### src/rtl/qam_demapper_pkg.sv
// Shared definitions for the demapper FIFO read arbiter: FSM encoding,
// default symbol width and consumer IDs.
package qam_demapper_pkg;

    typedef enum logic [1:0] {
        ST_IDLE  = 2'd0,
        ST_BURST = 2'd1,
        ST_DRAIN = 2'd2
    } arb_state_t;

    localparam int DATA_W_DEF = 4;

    localparam logic ID_MAIN  = 1'b0;
    localparam logic ID_DEBUG = 1'b1;

    function automatic logic [1:0] id_onehot(input logic id);
        return id ? 2'b10 : 2'b01;
    endfunction

endpackage

### src/rtl/qam_rr_pick2.sv
// Two-way round-robin picker: a lone requester wins, a tie goes to the
// consumer that did not own the previous grant.
module qam_rr_pick2
    import qam_demapper_pkg::*;
(
    input  logic [1:0] req,
    input  logic       last_gnt,
    output logic       winner,
    output logic       valid
);

    always_comb begin
        valid  = |req;
        winner = ID_MAIN;
        if (req == 2'b11) begin
            winner = ~last_gnt;
        end else if (req[1]) begin
            winner = ID_DEBUG;
        end
    end

endmodule

### src/rtl/qam_fifo_read_arbiter.sv
// Shares the demapper output FIFO read port between the main host and the
// debug tap in round-robin bursts; returns popped words tagged by owner.
module qam_fifo_read_arbiter
    import qam_demapper_pkg::*;
#(
    parameter int DATA_W    = DATA_W_DEF,
    parameter int BURST_LEN = 16,
    parameter int CNT_W     = 16
) (
    input  logic              dclk,
    input  logic              reset,
    input  logic              enable,
    input  logic [1:0]        req,
    output logic [1:0]        gnt,
    input  logic              rdempty,
    output logic              rdreq,
    input  logic [DATA_W-1:0] fifo_q,
    output logic [DATA_W-1:0] dout,
    output logic              dout_valid,
    output logic              dout_id,
    output logic [1:0]        burst_done,
    output logic [CNT_W-1:0]  served0,
    output logic [CNT_W-1:0]  served1
);

    localparam logic [7:0] BEAT_MAX  = 8'(BURST_LEN);
    localparam logic [7:0] BEAT_LAST = 8'(BURST_LEN - 1);

    arb_state_t state;
    logic       owner;
    logic       last_gnt;
    logic [7:0] beat_cnt;
    logic       pop_d;
    logic       pop_id;
    logic       pick_id;
    logic       pick_valid;

    qam_rr_pick2 u_pick (
        .req      (req),
        .last_gnt (last_gnt),
        .winner   (pick_id),
        .valid    (pick_valid)
    );

    assign rdreq = (state == ST_BURST) && enable && req[owner] && !rdempty
                   && (beat_cnt < BEAT_MAX);

    always_ff @(posedge dclk or posedge reset) begin
        if (reset) begin
            state      <= ST_IDLE;
            gnt        <= 2'b00;
            owner      <= ID_MAIN;
            last_gnt   <= ID_DEBUG;
            beat_cnt   <= 8'd0;
            burst_done <= 2'b00;
        end else begin
            burst_done <= 2'b00;
            case (state)
                ST_IDLE: begin
                    if (enable && pick_valid) begin
                        gnt      <= id_onehot(pick_id);
                        owner    <= pick_id;
                        beat_cnt <= 8'd0;
                        state    <= ST_BURST;
                    end
                end
                ST_BURST: begin
                    if (rdreq) begin
                        beat_cnt <= beat_cnt + 8'd1;
                    end
                    // any cycle without a pop ends the burst, as does the last allowed pop
                    if (!rdreq || (beat_cnt == BEAT_LAST)) begin
                        state      <= ST_DRAIN;
                        burst_done <= id_onehot(owner);
                    end
                end
                ST_DRAIN: begin
                    gnt      <= 2'b00;
                    last_gnt <= owner;
                    state    <= ST_IDLE;
                end
                default: begin
                    gnt   <= 2'b00;
                    state <= ST_IDLE;
                end
            endcase
        end
    end

    // FIFO data lags rdreq by one cycle, so the owner tag rides along in pop_id
    always_ff @(posedge dclk or posedge reset) begin
        if (reset) begin
            pop_d      <= 1'b0;
            pop_id     <= 1'b0;
            dout       <= '0;
            dout_valid <= 1'b0;
            dout_id    <= 1'b0;
            served0    <= '0;
            served1    <= '0;
        end else begin
            pop_d      <= rdreq;
            pop_id     <= owner;
            dout_valid <= pop_d;
            if (pop_d) begin
                dout    <= fifo_q;
                dout_id <= pop_id;
            end
            if (dout_valid) begin
                if (dout_id) begin
                    served1 <= served1 + CNT_W'(1);
                end else begin
                    served0 <= served0 + CNT_W'(1);
                end
            end
        end
    end

endmodule

### config.mk
export PLATFORM = ihp-sg13g2
export DESIGN_NAME = qam_fifo_read_arbiter
export DESIGN_NICKNAME = d
export VERILOG_FILES = /design/src/rtl/qam_demapper_pkg.sv /design/src/rtl/qam_rr_pick2.sv /design/src/rtl/qam_fifo_read_arbiter.sv
export SDC_FILE = /design/constraint.sdc
export NUM_CORES = 1
export LEC_CHECK = 0
export ABC_CLOCK_PERIOD_IN_PS = 1900
export BUFFER_PORTS_ARGS = -buffer_cell sg13g2_buf_2
export CAP_MARGIN = 20
export CORE_MARGIN = 20
export CORE_UTILIZATION = 40
export DETAILED_ROUTE_END_ITERATION = 16
export PLACE_DENSITY = 0.66
export SYNTH_ARGS = -nofsm -noshare
export SYNTH_HDL_FRONTEND = slang
export SYNTH_HIERARCHICAL = 1
export SYNTH_SLANG_ARGS = --single-unit
### constraint.sdc
create_clock -name dclk -period 1.9 [get_ports dclk]
set_input_delay 0.19 -clock dclk [delete_from_list [all_inputs] [get_ports dclk]]
set_output_delay 0.19 -clock dclk [all_outputs]
set_load 0.05 [all_outputs]
==> flow_summary.json, run 1 <==
{
  "r2r_slack_ps": 650,
  "crit_path_max_incr_delay_ps": 230,
  "n_antenna_cell": 0,
  "worstMarginPinSlew_ps": 324,
  "cts_setup_buffers": 0,
  "cts_buffers": 9,
  "power_switching_uw": 547,
  "start_util": 0.420,
  "peakVddDrop_uv": 3240,
  "clock_power_share": 0.153,
  "ys_types": 25,
  "clock_skew_ps": 3.52,
  "yosysTopAreaCell": "dfrbpq_1",
  "cts_resized": 0,
  "cts_max_level": 3,
  "grt_pass1_vias": 1643,
  "layout_min_cycle_time_ps": 1480,
  "die_h_um": 143,
  "dp_hpwl_um": 5250,
  "hold_viol": 0,
  "viasPerCell": 5.77,
  "clockRootBuffer": "buf_4",
  "dieWidth_um": 143,
  "antenna_found_initial": 0,
  "clkLatencyLatePin_ps": 230,
  "drv_fanout": 0,
  "gp_congestion": 0.479,
  "synthesis.area_um2": 4240,
  "routed_wl_um": 6630,
  "wl_metal4_um": 32,
  "yosysWarnings": 4,
  "setup_slack_ps": 422,
  "required_ps": 1710,
  "combPwrFrac": 0.147,
  "p_sw_frac": 0.208,
  "routed.top_layer": "Metal4",
  "core_area_um2": 10100,
  "arrival_ps": 1290,
  "critPathBufInv": 2,
  "synthTopCellsByArea": "dfrbpq_1, xnor2_1, mux2_1",
  "first_pass_iters": 4,
  "nFillCells": 582,
  "cap_violations": 0,
  "setup_tns_ps": 0,
  "tap_cells": 0,
  "final_cell_mix": "dfrbpq_1, buf_2, xnor2_1, nand2_1",
  "die_area_um2": 20400,
  "path_clk_slew_ps": 50,
  "layout_commonest_cell": "dfrbpq_1",
  "cts.sinks": 56,
  "fmax_mhz": 677,
  "slew_headroom": 0.871,
  "wl_metal2_um": 3550,
  "cts_tree": "built",
  "pre_cts_slack_ps": 668,
  "synth_area_per_cell_um2": 22.0,
  "drtIter0Drc": 58,
  "endpoint_kind": "output port",
  "port_buffers": 52,
  "seq_area_frac_synth": 0.648,
  "hold_buffers": 0,
  "grt_pass1_wl_um": 10200,
  "syn_nets": 203,
  "powerDensity_nw_per_um2": 536,
  "drive_gt1_frac": 0.242,
  "power.leakage_uw": 0.348,
  "finalCritPeriodShare": 0.778,
  "pwr-share-seq": 0.700,
  "syn2layout_area_growth_pct": 15.9,
  "cts_buffer_depth": 2,
  "grt_usage": 0.0465,
  "intPower_uw": 2090,
  "dr_total_vias": 1523,
  "ant_nets": 0,
  "synth_top_area_frac": 0.648,
  "critPathLaunchType": "flop",
  "finalSetupViolations": 0,
  "crit_family": "simple AND/OR/NAND/NOR gates",
  "hold_class": "in -> reg",
  "worst-setup-path-type": "reg -> out",
  "nets": 276,
  "grt_start_max_net_pins": 9,
  "wire_per_inst_um": 25.1,
  "gr-total-overflow": 0,
  "status": "finished, final reports clean",
  "rows": 26,
  "final-max-slew-violation-count": 0,
  "drcViolationCount": 0,
  "ys_seq_elements": 56,
  "route.metal3.wl_um": 3050,
  "cpMaxStageDelayCell": "nand4_1",
  "rsz0062_at_grt": "no",
  "path_cells": "nor2b_1, nand4_1, buf_1, nor2_1, buf_2",
  "synth_cells": 193,
  "path_max_fanout": 5,
  "pin_count": 53
}
[path summary, 6_finish.rpt]
check / to / cells after the start / startpoint
max in group asynchronous: served1[9] / 4 / reset
worst max register to register: served1[10] / 4 / dout_valid
worst max-delay path: rdreq / 5 / state[0]
worst min-delay path: dout[3] / 2 / fifo_q[3]
worst min register to register: pop_id / 0 / owner
min in group asynchronous: beat_cnt[6] / 2 / reset
[synth_stat cells]
library cell and number:
nand3b_1 2, xor2_1 6, a21oi_1 6, nor3_1 3
nor2b_1 7, nor3_2 1, mux2_2 1, inv_1 12
and3_1 2, nand2_1 14, buf_1 1, or2_1 2
nor4_1 1, nand3_1 9, o21ai_1 4, nor4_2 1
nand4_1 9, and2_1 1, or4_1 4, and4_1 2
mux2_1 8, nand2b_1 3, dfrbpq_1 56, nor2_1 12
xnor2_1 26
[layout make-up]
| class | count | area [um^2] | share of cell area |
|---|---|---|---|
| sequential | 56 | 2740 | 0.559 |
| multi-input combinational | 124 | 1420 | 0.289 |
| timing repair buffer | 63 | 552 | 0.112 |
| clock buffer | 9 | 131 | 0.0266 |
| inverter | 12 | 65.3 | 0.0133 |
[registers in the layout, summed over array words and instances, names as in the netlist, 2 cells and up]
name,flops
served1,16
beat_cnt,8
state,2
gnt,2
dout,4
served0,16
burst_done,2
[logic make-up (layout without fill, tap and decap cells)]
group | after synthesis | after routing | share of synthesized area
buf+inv | 13 | 84 | 0.0171
xor+xnor | 32 | 32 | 0.110
flops | 56 | 56 | 0.648
mux | 9 | 9 | 0.0390
simple gates | 73 | 73 | 0.165
compound gates | 10 | 10 | 0.0214
[layer usage]
| layer | GRT usage | vias up |
|---|---|---|
| Metal3 | 0.0796 | 8 |
| Metal5 | 0 | - |
| Metal2 | 0.110 | 669 |
| Metal1 | - | 846 |
| Metal4 | 0 | 0 |
[through the flow]
step           instance area [um^2]  instances  total power (uW)  hold WS (ps)   util
2_1_floorplan                  4240        193              2130           240      -
5_1_grt                        4910        264              2730           118  0.487
3_3_place_gp                   4780        255              2260           268  0.474
6_report                       4910        264              2630           149  0.487
3_5_place_dp                   4780        255              2260           266  0.474
4_1_cts                        4910        264              2660           134  0.487
[power groups by stage]
stage | combinational, uW | clock, uW | sequential [uW]
6_report | 387 | 404 | 1840
5_1_grt | 410 | 459 | 1860
4_1_cts | 394 | 424 | 1840
3_5_place_dp | 393 | 0 | 1870
3_3_place_gp | 394 | 0 | 1870
2_1_floorplan | 119 | 0 | 2010
Power figures use the tool's default switching activity.
==> run 2: changes to the inputs <==
--- a/config.mk
+++ b/config.mk
@@ -5,7 +5,7 @@
 export SDC_FILE = /design/constraint.sdc
 export NUM_CORES = 1
 export LEC_CHECK = 0
-export ABC_CLOCK_PERIOD_IN_PS = 1900
+export ABC_CLOCK_PERIOD_IN_PS = 1450
 export BUFFER_PORTS_ARGS = -buffer_cell sg13g2_buf_2
 export CAP_MARGIN = 20
 export CORE_MARGIN = 20
==> constraint.sdc (replaced) <==
create_clock -name dclk -period 1.45 [get_ports dclk]
set_input_delay 0.145 -clock dclk [delete_from_list [all_inputs] [get_ports dclk]]
set_output_delay 0.145 -clock dclk [all_outputs]
set_load 0.05 [all_outputs]
==> run 2 against run 1 <==
Net effect:
- final area is 0.70% higher
- clock power is 34% higher
- register-to-register slack worse by 410 ps
- largest power group unchanged
- critical path type unchanged
- core utilization is 0.34 points higher
- flip-flop and latch count stayed put
- highest routed layer unchanged
- die area stayed put
- non-clock buffer count is 2 higher
==> flow_summary.json, run 2 (synthesized netlist as in run 1, its figures left out) <==
{
  "status": "finished, final reports clean",
  "start_util": 0.420,
  "cts_tree": "built",
  "route.metal3.wl_um": 3030,
  "p_sw_frac": 0.211,
  "worst-setup-path-type": "reg -> out",
  "grt_usage": 0.0458,
  "pin_count": 53,
  "setup_slack_ps": 185,
  "drv_fanout": 0,
  "wire_per_inst_um": 24.8,
  "hold_buffers": 0,
  "cts_buffer_depth": 2,
  "nets": 278,
  "multi_input_area_um2": 1420,
  "power.leakage_uw": 0.352,
  "die_area_um2": 20400,
  "die_h_um": 143,
  "dp.cells": 257,
  "seqCellArea_um2": 2740,
  "cts_setup_buffers": 0,
  "wl_metal4_um": 17,
  "drtIter0Drc": 62,
  "pre_cts_slack_ps": 246,
  "dr_total_vias": 1500,
  "fmax_mhz": 790,
  "drcViolationCount": 0,
  "r2r_slack_ps": 240,
  "gr-total-overflow": 0,
  "arrival_ps": 1120,
  "layout_min_cycle_time_ps": 1270,
  "antenna_found_initial": 0,
  "crit_path_max_incr_delay_ps": 200,
  "dp_hpwl_um": 5050,
  "grt_pass1_vias": 1593,
  "power_switching_uw": 731,
  "core_area_um2": 10100,
  "path_clk_slew_ps": 50,
  "cap_violations": 0,
  "cts_max_level": 3,
  "grt_start_max_net_pins": 9,
  "intPower_uw": 2740,
  "clkLatencyLatePin_ps": 230,
  "rows": 26,
  "cpMaxStageDelayCell": "dfrbpq_1",
  "cts_buffers": 9,
  "tap_cells": 0,
  "layout_commonest_cell": "dfrbpq_1",
  "powerDensity_nw_per_um2": 701,
  "critPathLaunchType": "flop",
  "finalCritPeriodShare": 0.873,
  "gp_congestion": 0.482,
  "clock_skew_ps": 7.14,
  "final_cell_mix": "dfrbpq_1, buf_2, xnor2_1, nand2_1",
  "routed.top_layer": "Metal4",
  "dieWidth_um": 143,
  "wl_metal2_um": 3540,
  "cts.sinks": 56,
  "final_cells": 266,
  "path_cells": "nor2b_1, nand4_1, nor2_1, buf_2",
  "hold_class": "in -> reg",
  "combPwrFrac": 0.149,
  "crit_family": "simple AND/OR/NAND/NOR gates",
  "final-max-slew-violation-count": 0,
  "clock_power_share": 0.156,
  "peakVddDrop_uv": 4080,
  "n_antenna_cell": 0,
  "port_buffers": 52,
  "drive_gt1_frac": 0.252,
  "required_ps": 1310,
  "viasPerCell": 5.64,
  "worstMarginPinSlew_ps": 298,
  "setup_tns_ps": 0,
  "cts_resized": 0,
  "first_pass_iters": 4,
  "critPathBufInv": 1,
  "finalSetupViolations": 0,
  "rsz0062_at_grt": "no",
  "clockRootBuffer": "buf_4",
  "path_max_fanout": 3,
  "grt_pass1_wl_um": 10100,
  "routed_wl_um": 6590,
  "p_total_uw": 3470,
  "slew_headroom": 0.881,
  "ant_nets": 0,
  "largestRegisters": "served0 (16), served1 (16), beat_cnt (8)",
  "nFillCells": 554,
  "syn2layout_area_growth_pct": 16.7,
  "endpoint_kind": "output port",
  "hold_viol": 0,
  "pwr-share-seq": 0.695
}
==> run 2: changes by cell type in the layout (fill, tap and decap cells not counted) <==
cell / delta
buf_8: +1
buf_2: +2
buf_1: -1
==> run 2: metrics by stage <==
step / hold slack (ps) / util / cell area (um^2)
floorplan: 240 / - / 4240
global placement: 269 / 0.477 / 4820
detailed placement: 268 / 0.477 / 4820
CTS: 89.5 / 0.490 / 4950
global route: 74.5 / 0.490 / 4950
finish: 100 / 0.490 / 4950
==> run 2: worst paths after layout <==
| path | from | endpoint | depth (start not counted) |
|---|---|---|---|
| max | state[0] | rdreq | 4 |
| min | fifo_q[2] | dout[2] | 2 |
| max reg2reg | dout_id | served0[15] | 4 |
| min reg2reg | beat_cnt[6] | beat_cnt[6] | 1 |
| max in group asynchronous | reset | served1[10] | 4 |
| min in group asynchronous | reset | gnt[0] | 2 |
==> run 2: worst register-to-register path: cells and delay by family, from the launching register on <==
kind / cells / stage delay (ps)
xor+xnor: 1 / 120
flops: 1 / 230
simple gates: 3 / 740
==> run 2: power groups by stage <==
stage          clock (uW)  sequential, uW  combinational, uW
2_1_floorplan           0            2640                156
3_3_place_gp            0            2440                524
3_5_place_dp            0            2450                524
4_1_cts               562            2410                526
5_1_grt               615            2420                553
6_report              542            2410                515
==> run 2: layout make-up <==
cell class,count,share of cell area
Sequential cell,56,0.555
Inverter,12,0.0132
Timing Repair Buffer,65,0.118
Clock buffer,9,0.0264
Multi-Input combinational cell,124,0.287
==> run 2: routing by layer <==
layer / up-vias / GRT usage
Metal3: 2 / 0.0763
Metal5: - / 0
Metal1: 845 / -
Metal4: 0 / 0
Metal2: 653 / 0.111
